`config.mk`:
```
export PLATFORM = ihp-sg13g2
export DESIGN_NAME = cam_frame_stats
export DESIGN_NICKNAME = d
export VERILOG_FILES = /design/src/rtl/cam_stats_pkg.sv /design/src/rtl/cam_seq_div.sv /design/src/rtl/cam_frame_stats.sv
export SDC_FILE = /design/constraint.sdc
export NUM_CORES = 1
export LEC_CHECK = 0
export ABC_CLOCK_PERIOD_IN_PS = 5100
export BUFFER_PORTS_ARGS = -buffer_cell sg13g2_buf_2
export CORE_MARGIN = 25
export CORE_UTILIZATION = 47
export DETAILED_ROUTE_END_ITERATION = 12
export GPL_ROUTABILITY_DRIVEN = 1
export PLACE_DENSITY_LB_ADDON = 0.25
export SKIP_CTS_REPAIR_TIMING = 1
export SYNTH_ARGS = -nofsm -noshare
export SYNTH_HDL_FRONTEND = slang
export SYNTH_HIERARCHICAL = 1
export SYNTH_SLANG_ARGS = --single-unit
```
`constraint.sdc`:
```
create_clock -name VGA_CLK -period 5.1 [get_ports VGA_CLK]
set_input_delay 0.51 -clock VGA_CLK [delete_from_list [all_inputs] [get_ports VGA_CLK]]
set_output_delay 0.51 -clock VGA_CLK [all_outputs]
set_load 0.005 [all_outputs]
```
`src/rtl/cam_stats_pkg.sv`:
```
// cam_stats_pkg: shared FSM state type and accumulator sizing for cam_frame_stats
package cam_stats_pkg;
  typedef enum logic [1:0] {S_IDLE, S_DIV, S_PUBLISH} stat_state_t;
  function automatic int acc_width(input int pix_w, input int cnt_w);
    return pix_w + cnt_w;
  endfunction
endpackage

```
`src/rtl/cam_seq_div.sv`:
```
// cam_seq_div: restoring divider producing Q_W quotient bits, one bit per cycle
module cam_seq_div #(
  parameter int NUM_W = 28,
  parameter int DEN_W = 20,
  parameter int Q_W = 8
) (
  input logic clk,
  input logic rst,
  input logic start,
  input logic [NUM_W-1:0] num,
  input logic [DEN_W-1:0] den,
  output logic busy,
  output logic done,
  output logic [Q_W-1:0] quo
);
  localparam int CN_W = $clog2(Q_W + 1);
  logic [DEN_W-1:0] rem;
  logic [DEN_W:0] trial;
  logic ge;
  logic [CN_W-1:0] cnt;
  // quo doubles as the shift register feeding the low numerator bits in
  assign trial = {rem, quo[Q_W-1]};
  assign ge = trial >= {1'b0, den};
  always_ff @(posedge clk) begin
    if (rst) begin
      busy <= 1'b0;
      done <= 1'b0;
      rem <= '0;
      quo <= '0;
      cnt <= '0;
    end else begin
      done <= 1'b0;
      if (start && !busy) begin
        rem <= DEN_W'(num >> Q_W);
        quo <= num[Q_W-1:0];
        cnt <= CN_W'(Q_W);
        busy <= 1'b1;
      end else if (busy) begin
        rem <= ge ? DEN_W'(trial - {1'b0, den}) : DEN_W'(trial);
        quo <= (quo << 1) | Q_W'(ge);
        cnt <= cnt - 1'b1;
        if (cnt == CN_W'(1)) begin
          busy <= 1'b0;
          done <= 1'b1;
        end
      end
    end
  end
endmodule

```
`src/rtl/cam_frame_stats.sv`:
```
// cam_frame_stats: per-channel frame sum/max/min accumulation with mean computed during blanking
module cam_frame_stats
  import cam_stats_pkg::*;
#(
  parameter int PIX_W = 8,
  parameter int CHANNELS = 3,
  parameter int CNT_W = 20,
  parameter int UPDATE_FRAMES = 30
) (
  input logic VGA_CLK,
  input logic RST,
  input logic V_SYNC,
  input logic PIX_VALID,
  input logic [CHANNELS*PIX_W-1:0] PIXEL,
  output logic [CHANNELS*PIX_W-1:0] STAT_MEAN,
  output logic [CHANNELS*PIX_W-1:0] STAT_MAX,
  output logic [CHANNELS*PIX_W-1:0] STAT_MIN,
  output logic STAT_VALID,
  output logic OVERRUN
);
  localparam int ACC_W = acc_width(PIX_W, CNT_W);
  localparam int FC_W = $clog2(UPDATE_FRAMES + 1);
  localparam int CH_W = CHANNELS > 1 ? $clog2(CHANNELS) : 1;
  localparam int CY_W = $clog2(PIX_W + 1);
  stat_state_t state;
  logic vs_d, armed, fe, trig, div_start, div_busy, div_done;
  logic [FC_W-1:0] frame_cnt;
  logic [CH_W-1:0] ch, res_idx;
  logic [CY_W-1:0] cyc;
  logic [CNT_W-1:0] cnt, cnt_h;
  logic [PIX_W-1:0] quo;
  logic [ACC_W-1:0] acc [CHANNELS];
  logic [ACC_W-1:0] acc_h [CHANNELS];
  logic [PIX_W-1:0] pix [CHANNELS];
  logic [PIX_W-1:0] mx [CHANNELS];
  logic [PIX_W-1:0] mn [CHANNELS];
  logic [PIX_W-1:0] mx_h [CHANNELS];
  logic [PIX_W-1:0] mn_h [CHANNELS];
  logic [PIX_W-1:0] mean_q [CHANNELS];
  logic [PIX_W-1:0] mean_all [CHANNELS];
  assign fe = vs_d & ~V_SYNC;
  assign trig = fe & armed & (frame_cnt == FC_W'(UPDATE_FRAMES - 1));
  // an empty frame never starts the divider, but the cycle schedule still runs
  assign div_start = (state == S_DIV) && (cyc == '0) && (cnt_h != '0) && !div_busy;
  always_comb begin
    for (int c = 0; c < CHANNELS; c++) begin
      pix[c] = PIXEL[c*PIX_W +: PIX_W];
      mean_all[c] = (div_done && res_idx == CH_W'(c)) ? quo : mean_q[c];
    end
  end
  cam_seq_div #(.NUM_W(ACC_W), .DEN_W(CNT_W), .Q_W(PIX_W)) u_div (
    .clk(VGA_CLK),
    .rst(RST),
    .start(div_start),
    .num(acc_h[ch]),
    .den(cnt_h),
    .busy(div_busy),
    .done(div_done),
    .quo(quo)
  );
  // vs_d resets high so a frame already running at reset release is not an arming edge
  always_ff @(posedge VGA_CLK) begin
    if (RST) begin
      vs_d <= 1'b1;
      armed <= 1'b0;
      frame_cnt <= '0;
      cnt <= '0;
      for (int c = 0; c < CHANNELS; c++) begin
        acc[c] <= '0;
        mx[c] <= '0;
        mn[c] <= '1;
      end
    end else begin
      vs_d <= V_SYNC;
      if (!vs_d && V_SYNC) armed <= 1'b1;
      if (fe && armed) frame_cnt <= trig ? '0 : frame_cnt + 1'b1;
      if (fe) begin
        cnt <= '0;
        for (int c = 0; c < CHANNELS; c++) begin
          acc[c] <= '0;
          mx[c] <= '0;
          mn[c] <= '1;
        end
      end else if (V_SYNC && PIX_VALID) begin
        cnt <= cnt + 1'b1;
        for (int c = 0; c < CHANNELS; c++) begin
          acc[c] <= acc[c] + ACC_W'(pix[c]);
          mx[c] <= pix[c] > mx[c] ? pix[c] : mx[c];
          mn[c] <= pix[c] < mn[c] ? pix[c] : mn[c];
        end
      end
    end
  end
  always_ff @(posedge VGA_CLK) begin
    if (RST) begin
      state <= S_IDLE;
      ch <= '0;
      cyc <= '0;
      res_idx <= '0;
      cnt_h <= '0;
      for (int c = 0; c < CHANNELS; c++) begin
        acc_h[c] <= '0;
        mx_h[c] <= '0;
        mn_h[c] <= '0;
        mean_q[c] <= '0;
      end
      STAT_MEAN <= '0;
      STAT_MAX <= '0;
      STAT_MIN <= '0;
      STAT_VALID <= 1'b0;
      OVERRUN <= 1'b0;
    end else begin
      STAT_VALID <= 1'b0;
      if (trig && state != S_IDLE) OVERRUN <= 1'b1;
      if (div_start) res_idx <= ch;
      if (div_done) mean_q[res_idx] <= quo;
      case (state)
        S_IDLE: if (trig) begin
          state <= S_DIV;
          ch <= '0;
          cyc <= '0;
          cnt_h <= cnt;
          for (int c = 0; c < CHANNELS; c++) begin
            acc_h[c] <= acc[c];
            mx_h[c] <= mx[c];
            mn_h[c] <= mn[c];
          end
        end
        S_DIV: begin
          cyc <= cyc == CY_W'(PIX_W) ? '0 : cyc + 1'b1;
          if (cyc == CY_W'(PIX_W)) begin
            ch <= ch + 1'b1;
            if (ch == CH_W'(CHANNELS - 1)) state <= S_PUBLISH;
          end
        end
        S_PUBLISH: begin
          state <= S_IDLE;
          STAT_VALID <= 1'b1;
          for (int c = 0; c < CHANNELS; c++) begin
            STAT_MEAN[c*PIX_W +: PIX_W] <= cnt_h == '0 ? '0 : mean_all[c];
            STAT_MAX[c*PIX_W +: PIX_W] <= cnt_h == '0 ? '0 : mx_h[c];
            STAT_MIN[c*PIX_W +: PIX_W] <= cnt_h == '0 ? '0 : mn_h[c];
          end
        end
        default: state <= S_IDLE;
      endcase
    end
  end
endmodule

```
# Word level (Yosys, flattened, before mapping)
# Memories as Yosys holds them, arrays and structs flattened. A register that Yosys moved wholly into a read port is not among the register bits.
# Cells that the tools add are included.
# classes
magnitude_cmp	7
bitwise_logic	33
reduce_logical	29
n_eq_ne	11
muxes	89
n_addsub	9
# op_table
op	n
two-way mux 8 bit	39
two-way mux 28 bit	9
adder 28 x 8 -> 28 bit	3
two-way mux 20 bit	3
bitwise OR 1 bit	27
> comparator 8 bit	3
less-than comparator 8 bit	3
two-way mux 1 bit	22
greater-or-equal comparator 21 x 20 -> 1 bit	1
adder 20 x 1 -> 20 bit (second input constant)	1
zero test 20 bit	1
nonzero test 20 bit	1
subtractor 20 bit	1
two-way mux 2 bit	8
two-way mux 4 bit	4
logical AND 1 bit	11
bitwise OR 8 x 1 -> 8 bit	1
one-hot mux 2 bit (2 select lines)	2
one-hot mux 4 bit (2 select lines)	1
OR reduction 8 bit	1
== test 2 bit (second input constant)	3
AND reduction 3 bit	2
nonzero test 2 bit	3
adder 5 x 1 -> 5 bit (second input constant)	1
18 further kinds	27
# word_totals
in_bits	28
ram_bits	288
regBits	165
output_inout_bits	74
mem_count	7
# memory_table
name	words	word_bits	read_ports	rd_clocked_by_memory_dff	wr	line	rtl
acc	3	28	3	0	3	cam_frame_stats.sv:32	logic [ACC_W-1:0] acc [CHANNELS];
acc_h	3	28	1	1	3	cam_frame_stats.sv:33	logic [ACC_W-1:0] acc_h [CHANNELS];
mean_q	3	8	3	0	3	cam_frame_stats.sv:39	logic [PIX_W-1:0] mean_q [CHANNELS];
mn	3	8	3	0	3	cam_frame_stats.sv:36	logic [PIX_W-1:0] mn [CHANNELS];
mn_h	3	8	3	0	3	cam_frame_stats.sv:38	logic [PIX_W-1:0] mn_h [CHANNELS];
mx	3	8	3	0	3	cam_frame_stats.sv:35	logic [PIX_W-1:0] mx [CHANNELS];
+1 memories	--	--	--	--	--	--	

# Logic depth before layout (Yosys ltp)
# Gate-level depths: netlist of the first run.
# logic_depth
ltp_word	9
mapped_depth	15
depth_no_buf	11

# Modules after synthesis
# The synthesis of the first run kept the hierarchy.
# by_module_without_submodules
mod	area_each_um2	instances	seq_area_each_um2	cells_per_inst
cam_frame_stats	38084.3	1	20624.3	2376
cam_seq_div	5492.2	1	1665.6	441

# Least setup slack after synthesis of the first run
# OpenSTA, ideal clock, no wires.
# synth_timing
path_type	input -> register
startpoint	input port V_SYNC
endpoint	register cnt[19] (netlist name)
path_buffers	4
required_ns	4.978
slack_ns	3.014
path_stages	13
t_arrival_ns	1.964
cell_sequence	buf_8 > and4_1 > buf_2 > nand4_1 > buf_2 > nor4_2 > and4_1 > and2_2 > and2_1 > buf_4 > nand4_1 > xor2_1 > nor2_1
# synth_rtl
element	line	rtl
start: declaration	cam_frame_stats.sv:12	input logic V_SYNC,

==> flow_summary.yaml, run 1 <==
power_and_ir_drop:
  ir_worst_vdd_v: 0.00537
  p_per_area_nw_per_um2: 170
  combPwrFrac_pct: 2.8
  switchingPower_uw: 1310
  seqPwrFrac_pct: 57.2
  power.leakage_uw: 2.85
  p_int_uw: 7230
  clockPowerShare_pct: 40.1
  switching_share_pct: 15.3
critical_path:
  worst_ep_required_time_ps: 5300
  cp_cell_sequence: "buf_2, nor2b_2, and3_1, and2_1, and2_1, nand3b_1, nor4_1, buf_2, buf_1, buf_1, a22oi_1, inv_1"
  crit_start: "V_SYNC"
  crit_buf_inv: 5
  slowest_stage: "nor4_1"
  cp_max_fo: 8
  worstSetupPathType: "input pin to flip-flop"
  crit_path_end_kind: "flip-flop"
  critPathArrivalTime_ps: 3070
  r2r-start: "vs_d"
  start_kind: "input pin"
  critPathMaxStageDelay_ps: 1070
  crit_family: "simple AND/OR/NAND/NOR gates"
place:
  gp_congestion: 0.521
  hpwl_um: 63500
  dpl_cell_area_sq_um: 46600
  io_buffers: 101
synth:
  yosys-top-cells-area: "dfrbpq_1 51%, a21oi_1 5.0%, nand2_1 4.8%, a22oi_1 4.8%, o21ai_1 4.6%"
  synth_area_leader_cell: "dfrbpq_1"
  synth-seq-area-share_pct: 51.2
  synth_area_per_cell_sq_um: 15.5
  yosys_most_used_dff: "dfrbpq_1"
  yosysTopAreaCellShare_pct: 51.2
  syn_area_sq_um: 43600
  synthCells: 2817
  synth_cell_types: 37
  ys_ff_latch: 455
  ys_warn_count: 10
floorplanning:
  coreArea_sq_um: 91900
  io-pin-count: 102
  die_y_um: 355
  die_x_um: 355
  dieArea_sq_um: 126000
  start_util_pct: 47.4
  num_rows: 80
  tap_cells: 0
finish:
  stdcell_area_sq_um: 50300
  fill_cells: 5074
  regArea_sq_um: 22300
  layout.nets: 3367
  n_antenna_cell: 0
  multi_input_area_sq_um: 17200
  area_growth_pct: 15.4
  drive_gt1_share_pct: 5.83
outcome:
  outcome: "finished with violations"
  violations: "fanout limit"
cts:
  root_buffer: "buf_16"
  cts_sinks: 455
  tritoncts: "built"
  cts_made_buffers: 74
  insertion_delay_ps: 340
  htreeDepth: 4
  clk_pin_slew_worst_paths_ps: 20
  cts_buffer_depth: 3
sta:
  relSlewSlack_pct: 44.2
  max_freq_mhz: 349
  worstMarginPinSlew_ps: 1400
  drv_fanout: 1
  period_share_pct: 56.1
  finalSetupViolCount: 0
  hold_viol_final: 0
  grt_setup_unrepaired: "false"
  fin_tns_setup_ps: 0
  drv_slew: 0
  fin_crit_ps: 2860
  skew_ps: 19.3
run:
  cap_viol_max_count: 0
route:
  wl_um: 81400
  drc_errors: 0
  viasPerCell: 5.83
  wl_per_cell_um: 24.3
  antenna_left: 0
  drtIter0Drc: 1145
  vias: 19500
  first_pass_iters: 6
global_route:
  grt_util_all_layers_pct: 8.35
  antenna_found_initial: 0
  grt_overflow: 0
  grt_pass1_wl_um: 128000
  grt_max_degree: 17
  grt_pass1_vias: 19500
hold_path:
  hp-class: "flip-flop to flip-flop"
  min_from: "STAT_MIN[21]"
## cell usage in the layout (no fill, tap or decap), drive strengths merged, types with 25 or more instances in the layout
cell    synthesis  layout
nand3         138     138
dfrbpq        455     455
nor3           48      48
nor2b          94      94
mux2           35      35
nor2          151     151
o21ai         220     220
xnor2          59      59
a221oi         25      25
a22oi         193     193
buf           315     389
and2           37      37
xor2           26      26
nand2b         67      67
inv           260     261
a21oi         243     243
nand2         291     291
tiehi           2     455
a21o           43      43
## power by group through the flow
stage / combinational [uW] / clock [uW] / sequential [uW]
after floorplan: 192 / 0 / 4900
after global placement: 222 / 0 / 4920
after detailed placement: 228 / 0 / 4920
after CTS: 229 / 3450 / 4880
after global routing: 268 / 3590 / 4880
final: 236 / 3420 / 4880
## sequential cells by signal, summed over array words and instances (netlist names), 2 cells and up, named ones only
register	count
mn_h	24
res_idx	2
cnt_h	20
STAT_MIN	24
mean_q	24
u_div/rem	20
ch	2
cnt	20
state	2
u_div/cnt	4
acc_h	84
frame_cnt	5
acc	84
mx_h	24
STAT_MAX	24
mn	24
cyc	4
mx	24
u_div/quo	8
STAT_MEAN	24
## cell families after synthesis
group	count (synthesis)	share of synthesized area, %
AO/OA/AOI/OAI	724	16.5
XOR/XNOR	85	2.83
buffers and inverters	575	9.41
flip-flops	455	51.2
multiplexers	35	1.46
other	2	0.0333
AND/OR/NAND/NOR	941	18.6
## final timing paths
check | endpoint | slack (ps) | cells after the start
min | STAT_MIN[21] | 290 | 2
max reg2reg | mx_h[0][4] | 2270 | 11
max | mx_h[0][4] | 2240 | 12
min reg2reg | STAT_MIN[21] | 290 | 2
## worst min-delay path, delay by kind of cell, from the launching register on
family	cells	cell delay (ps)
compound gates	1	50
simple gates	1	30
flops	1	170
## layout make-up
type | count | area share [%]
clock buffers | 81 | 7.31
clock inverters | 1 | 0.0108
inverters | 260 | 2.81
multi-input cells | 1785 | 34.2
flip-flops and latches | 455 | 44.3
tie cells | 455 | 6.57
repair buffers | 308 | 4.81
## Yosys cell counts, types with 2 or more instances
cell type / n
buf_1: 220
nor2b_1: 92
inv_1: 260
and3_1: 16
nand2_1: 289
or4_1: 4
a21o_1: 43
and4_1: 11
nor2b_2: 2
a221oi_1: 25
nand3b_1: 12
a22oi_1: 193
mux2_1: 35
buf_2: 72
xor2_1: 26
nor4_1: 21
or2_1: 18
a21oi_1: 242
and2_1: 35
buf_8: 11
o21ai_1: 220
nor2_1: 150
nand2_2: 2
buf_4: 12
nand3_1: 138
or3_1: 14
xnor2_1: 59
nand4_1: 18
and2_2: 2
nor3_1: 45
nor3_2: 3
dfrbpq_1: 455
tiehi: 2
nand2b_1: 67
## metal layers
layer / global-route usage, % / wire [um] / share of wire (%)
Metal2: 20.4 / 42900 / 53
Metal3: 13.6 / 36200 / 44
Metal4: 0.0834 / 2220 / 2.7
Metal5: 0 / 53 / 0.065
## metrics by stage
stage               util (%)  hold slack, ps  setup slack (ps)  std cells  power, uW
floorplan                  -             271              3010       3270       5090
global placement        50.7             284              1960       3263       5140
global route            54.7             263              1920       3345       8740
detailed placement      50.7             286              1900       3263       5150
finish                  54.7             289              2240       3345       8540
CTS                     54.7             269              2220       3345       8560
Note: power is estimated with default switching activity, not from simulation.
==> run 2, diff against run 1 <==
--- a/config.mk
+++ b/config.mk
@@ -5,7 +5,7 @@
 export SDC_FILE = /design/constraint.sdc
 export NUM_CORES = 1
 export LEC_CHECK = 0
-export ABC_CLOCK_PERIOD_IN_PS = 5100
+export ABC_CLOCK_PERIOD_IN_PS = 2300
 export BUFFER_PORTS_ARGS = -buffer_cell sg13g2_buf_2
 export CORE_MARGIN = 25
 export CORE_UTILIZATION = 47
==> constraint.sdc (replaced) <==
create_clock -name VGA_CLK -period 2.3 [get_ports VGA_CLK]
set_input_delay 0.23 -clock VGA_CLK [delete_from_list [all_inputs] [get_ports VGA_CLK]]
set_output_delay 0.23 -clock VGA_CLK [all_outputs]
set_load 0.005 [all_outputs]
==> flow_summary.yaml, run 2 (synthesis gave the netlist of run 1 again) <==
outcome:
  outcome: "finished with violations"
  violations: "fanout limit"
critical_path:
  ff2ff_path_depth: 11
  worstReg2RegEnd: "u_div/rem[18]"
  r2r-start: "cnt_h[11]"
  crit_start: "cnt_h[11]"
  rrSetupSlack_ps: 190
  start_kind: "flip-flop"
  cp_max_fo: 7
  crit_path_end_kind: "flip-flop"
  worst_ep_required_time_ps: 2490
  critPathCapture: "u_div/rem[18]"
  critPathArrivalTime_ps: 2290
  worstSetupPathType: "flip-flop to flip-flop"
hold_path:
  whs_path_depth: 2
  hp-class: "input pin to flip-flop"
sta:
  fin_crit_ps: 2110
  worstMarginPinSlew_ps: 733
  hold_viol_final: 0
  drv_fanout: 1
  period_share_pct: 91.6
  skew_ps: 9.01
  hold_ws_ps: 78.6
  max_freq_mhz: 475
  finalSetupViolCount: 0
  relSlewSlack_pct: 70.8
  drv_slew: 0
  fin_tns_setup_ps: 0
  grt_setup_unrepaired: "false"
power_and_ir_drop:
  power.leakage_uw: 2.83
  ir_worst_vdd_v: 0.00821
  p_per_area_nw_per_um2: 373
  total_power_uw: 18900
floorplanning:
  start_util_pct: 47.4
  num_rows: 80
  tap_cells: 0
  io-pin-count: 102
  die_y_um: 355
  coreArea_sq_um: 91900
  dieArea_sq_um: 126000
  die_x_um: 355
place:
  gp_congestion: 0.519
  hpwl_um: 64500
  io_buffers: 101
cts:
  tritoncts: "built"
  insertion_delay_ps: 320
  cts_sinks: 455
  cts_buffer_depth: 3
  cts_made_buffers: 74
  htreeDepth: 4
  root_buffer: "buf_16"
  clk_pin_slew_worst_paths_ps: 20
run:
  cap_viol_max_count: 0
finish:
  layout.nets: 3410
  largest_registers: "acc (84), acc_h (84)"
  mostFrequentLayoutCells: "455 x dfrbpq_1, 455 x tiehi, 289 x nand2_1"
  fill_cells: 5023
  n_antenna_cell: 0
  area_growth_pct: 16.5
  drive_gt1_share_pct: 6.73
global_route:
  grt_pass1_vias: 19700
  grt_util_all_layers_pct: 8.45
  grt_overflow: 0
  antenna_found_initial: 0
  grt_pass1_wl_um: 130000
  grt_max_degree: 17
route:
  wl_um: 82600
  drtIter0Drc: 1066
  wl_per_cell_um: 24.4
  drc_errors: 0
  viasPerCell: 5.83
  first_pass_iters: 5
  antenna_left: 0
  vias: 19800
-- run 2: changes by cell type in the layout (fill, tap and decap cells not counted), sizes merged --
| cell | previous run | this run |
|---|---|---|
| buf | 389 | 432 |
-- run 2: stage by stage --
stage,cells,util (%),worst slack (ps),area (sq um)
finish,3388,55.3,194,50800
global placement,3303,51.2,208,47100
floorplan,3270,-,355,46900
CTS,3387,55.3,126,50800
detailed placement,3305,51.2,127,47100
global route,3388,55.3,21.9,50800
-- run 2: report_power, final --
part	internal, uW	switching, uW
combinational	158	384
clock	5110	2450
sequential	10800	53.2
total	16000	2890
-- run 2: worst max-delay path, stage by stage, from the launching register on --
cell and delay (ps):
dfrbpq_1 220, nor2b_2 120, nor4_1 180, nand3_1 280, a221oi_1 250, o21ai_1 140, nand4_1 80, a21oi_1 80
nor4_1 220, mux2_1 220, xnor2_1 100, a21oi_1 80
-- run 2: worst min-delay path by stage --
stage                       start             to
global route                  RST   mean_q[0][6]
CTS                           RST   mean_q[0][6]
floorplan                   armed          armed
global placement    STAT_MEAN[12]  STAT_MEAN[12]
detailed placement   STAT_MEAN[8]   STAT_MEAN[8]
finish                        RST   mean_q[0][6]
-- run 2: metal layers --
layer   track usage (%)  up-vias  wire [um]
Metal5                0        -          6
Metal4            0.153        2       2330
Metal3             13.9      457      37700
Metal2             20.4     8820      42600
Metal1                -    10500          -
-- run 2: area by class of cell --
type,count,area (sq um),area share (%)
flip-flops and latches,455,22300,43.9
multi-input cells,1785,17200,33.8
clock buffers,81,3670,7.24
tie cells,455,3300,6.50
repair buffers,351,2910,5.73
inverters,260,1420,2.79
clock inverters,1,5.44,0.0107
==> run 3, diff against run 2 <==
--- a/config.mk
+++ b/config.mk
@@ -7,8 +7,10 @@
 export LEC_CHECK = 0
 export ABC_CLOCK_PERIOD_IN_PS = 2300
 export BUFFER_PORTS_ARGS = -buffer_cell sg13g2_buf_2
+export CELL_PAD_IN_SITES_DETAIL_PLACEMENT = 1
+export CELL_PAD_IN_SITES_GLOBAL_PLACEMENT = 2
 export CORE_MARGIN = 25
-export CORE_UTILIZATION = 47
+export CORE_UTILIZATION = 37
 export DETAILED_ROUTE_END_ITERATION = 12
 export GPL_ROUTABILITY_DRIVEN = 1
 export PLACE_DENSITY_LB_ADDON = 0.25
==> flow_summary.yaml, run 3 (synthesis gave the netlist of run 1 again) <==
outcome:
  outcome: "finished with violations"
  violations: "fanout limit"
finish:
  n_antenna_cell: 0
  drive_gt1_share_pct: 6.70
  area_growth_pct: 16.5
  mostFrequentLayoutCells: "455 x dfrbpq_1, 455 x tiehi, 289 x nand2_1"
  layout.nets: 3411
  largest_registers: "acc (84), acc_h (84)"
critical_path:
  slowest_stage: "nand4_1"
  crit_buf_inv: 1
  worstSetupPathType: "flip-flop to flip-flop"
  critPathMaxStageDelay_ps: 230
  cp_max_fo: 8
  cp_cell_sequence: "nor2b_2, o21ai_1, nor3_2, nand4_1, o21ai_1, nand4_1, a21oi_2, buf_1, nand3b_1, xnor2_1, a21oi_1, nor2_1"
  critPathArrivalTime_ps: 2290
  worst_ep_required_time_ps: 2500
  crit_start: "cnt_h[11]"
  start_kind: "flip-flop"
  r2r-start: "cnt_h[11]"
  crit_family: "simple AND/OR/NAND/NOR gates"
  critical_path_cell_count: 12
  crit_path_end_kind: "flip-flop"
  rrSetupSlack_ps: 210
  worstReg2RegEnd: "u_div/rem[4]"
  critPathCapture: "u_div/rem[4]"
  ff2ff_path_depth: 12
place:
  io_buffers: 101
  hpwl_um: 73400
  gp_congestion: 0.492
route:
  viasPerCell: 5.75
  drc_errors: 0
  drtIter0Drc: 912
  antenna_left: 0
  wl_um: 93100
  wl_per_cell_um: 27.5
  first_pass_iters: 5
  vias: 19500
sta:
  hold_viol_final: 0
  relSlewSlack_pct: 77.2
  drv_slew: 0
  period_share_pct: 90.8
  skew_ps: 8.03
  fin_tns_setup_ps: 0
  drv_fanout: 1
  fin_crit_ps: 2090
  max_freq_mhz: 479
  worstMarginPinSlew_ps: 572
  grt_setup_unrepaired: "false"
  hold_ws_ps: 119
  finalSetupViolCount: 0
hold_path:
  hp-class: "input pin to flip-flop"
  min_from: "PIXEL[12]"
global_route:
  grt_util_all_layers_pct: 7.85
  grt_pass1_vias: 20800
  grt_max_degree: 17
  antenna_found_initial: 1
  grt_pass1_wl_um: 146000
  grt_overflow: 0
run:
  cap_viol_max_count: 0
floorplanning:
  num_rows: 90
  coreArea_sq_um: 117000
  start_util_pct: 37.4
  dieArea_sq_um: 155000
  die_x_um: 393
  io-pin-count: 102
  die_y_um: 393
  tap_cells: 0
cts:
  root_buffer: "buf_16"
  tritoncts: "built"
  cts_made_buffers: 74
  htreeDepth: 4
  cts_sinks: 455
  clk_pin_slew_worst_paths_ps: 30
  cts_buffer_depth: 3
  insertion_delay_ps: 330
power_and_ir_drop:
  p_per_area_nw_per_um2: 375
  ir_worst_vdd_v: 0.0144
  power.leakage_uw: 4.05
  total_power_uw: 19000
run 3: cell count changes in the layout (fill, tap and decap cells not counted):
cell	delta
buf_4	+6
buf_1	+4
nor4_1	-2
nor4_2	+2
buf_8	-5
buf_2	-4
run 3: layout make-up:
type,count,area [sq um]
Sequential cell,455,22300
Fill cell,8106,65800
Clock buffer,81,3670
Inverter,260,1420
Tie cell,455,3300
Clock inverter,1,5.44
Multi-Input combinational cell,1785,17200
Timing Repair Buffer,352,2870
run 3: tightest hold or removal path: cells and delay by family:
family,cells,cell delay (ps)
AND/OR/NAND/NOR,1,40
AO/OA/AOI/OAI,1,40
buffers and inverters,1,90
run 3: layer usage:
| metal | share of wire (%) | routed length, um | GRT usage, % | vias to the layer above |
|---|---|---|---|---|
| Metal5 | 0.015 | 14 | 0 | - |
| Metal4 | 1.5 | 1380 | 0.0760 | 2 |
| Metal3 | 44 | 40900 | 12.6 | 218 |
| Metal2 | 55 | 50800 | 19.3 | 8792 |
| Metal1 | - | - | - | 10500 |
run 3: worst min-delay path by stage:
| stage | endpoint | depth (start not counted) |
|---|---|---|
| 6_report | mx[0][12] | 3 |
| 5_1_grt | mx[0][12] | 3 |
| 4_1_cts | vs_d | 2 |
| 3_5_place_dp | STAT_MIN[11] | 2 |
| 3_3_place_gp | STAT_MEAN[19] | 2 |
| 2_1_floorplan | armed | 2 |
run 3: power by group:
part	internal, uW	total (uW)	switching (uW)
clock	5110	7650	2540
sequential	10800	10800	55.7
combinational	151	546	395
total	16000	19000	2990
run 3: stage by stage:
| step | area [sq um] | utilization [%] | std cells | worst slack (ps) |
|---|---|---|---|---|
| floorplan | 46900 | - | 3270 | 355 |
| global placement | 47000 | 40.3 | 3302 | 201 |
| detailed placement | 47000 | 40.4 | 3306 | 156 |
| CTS | 50700 | 43.5 | 3388 | 199 |
| global route | 50800 | 43.5 | 3389 | 25.1 |
| finish | 50800 | 43.5 | 3389 | 212 |
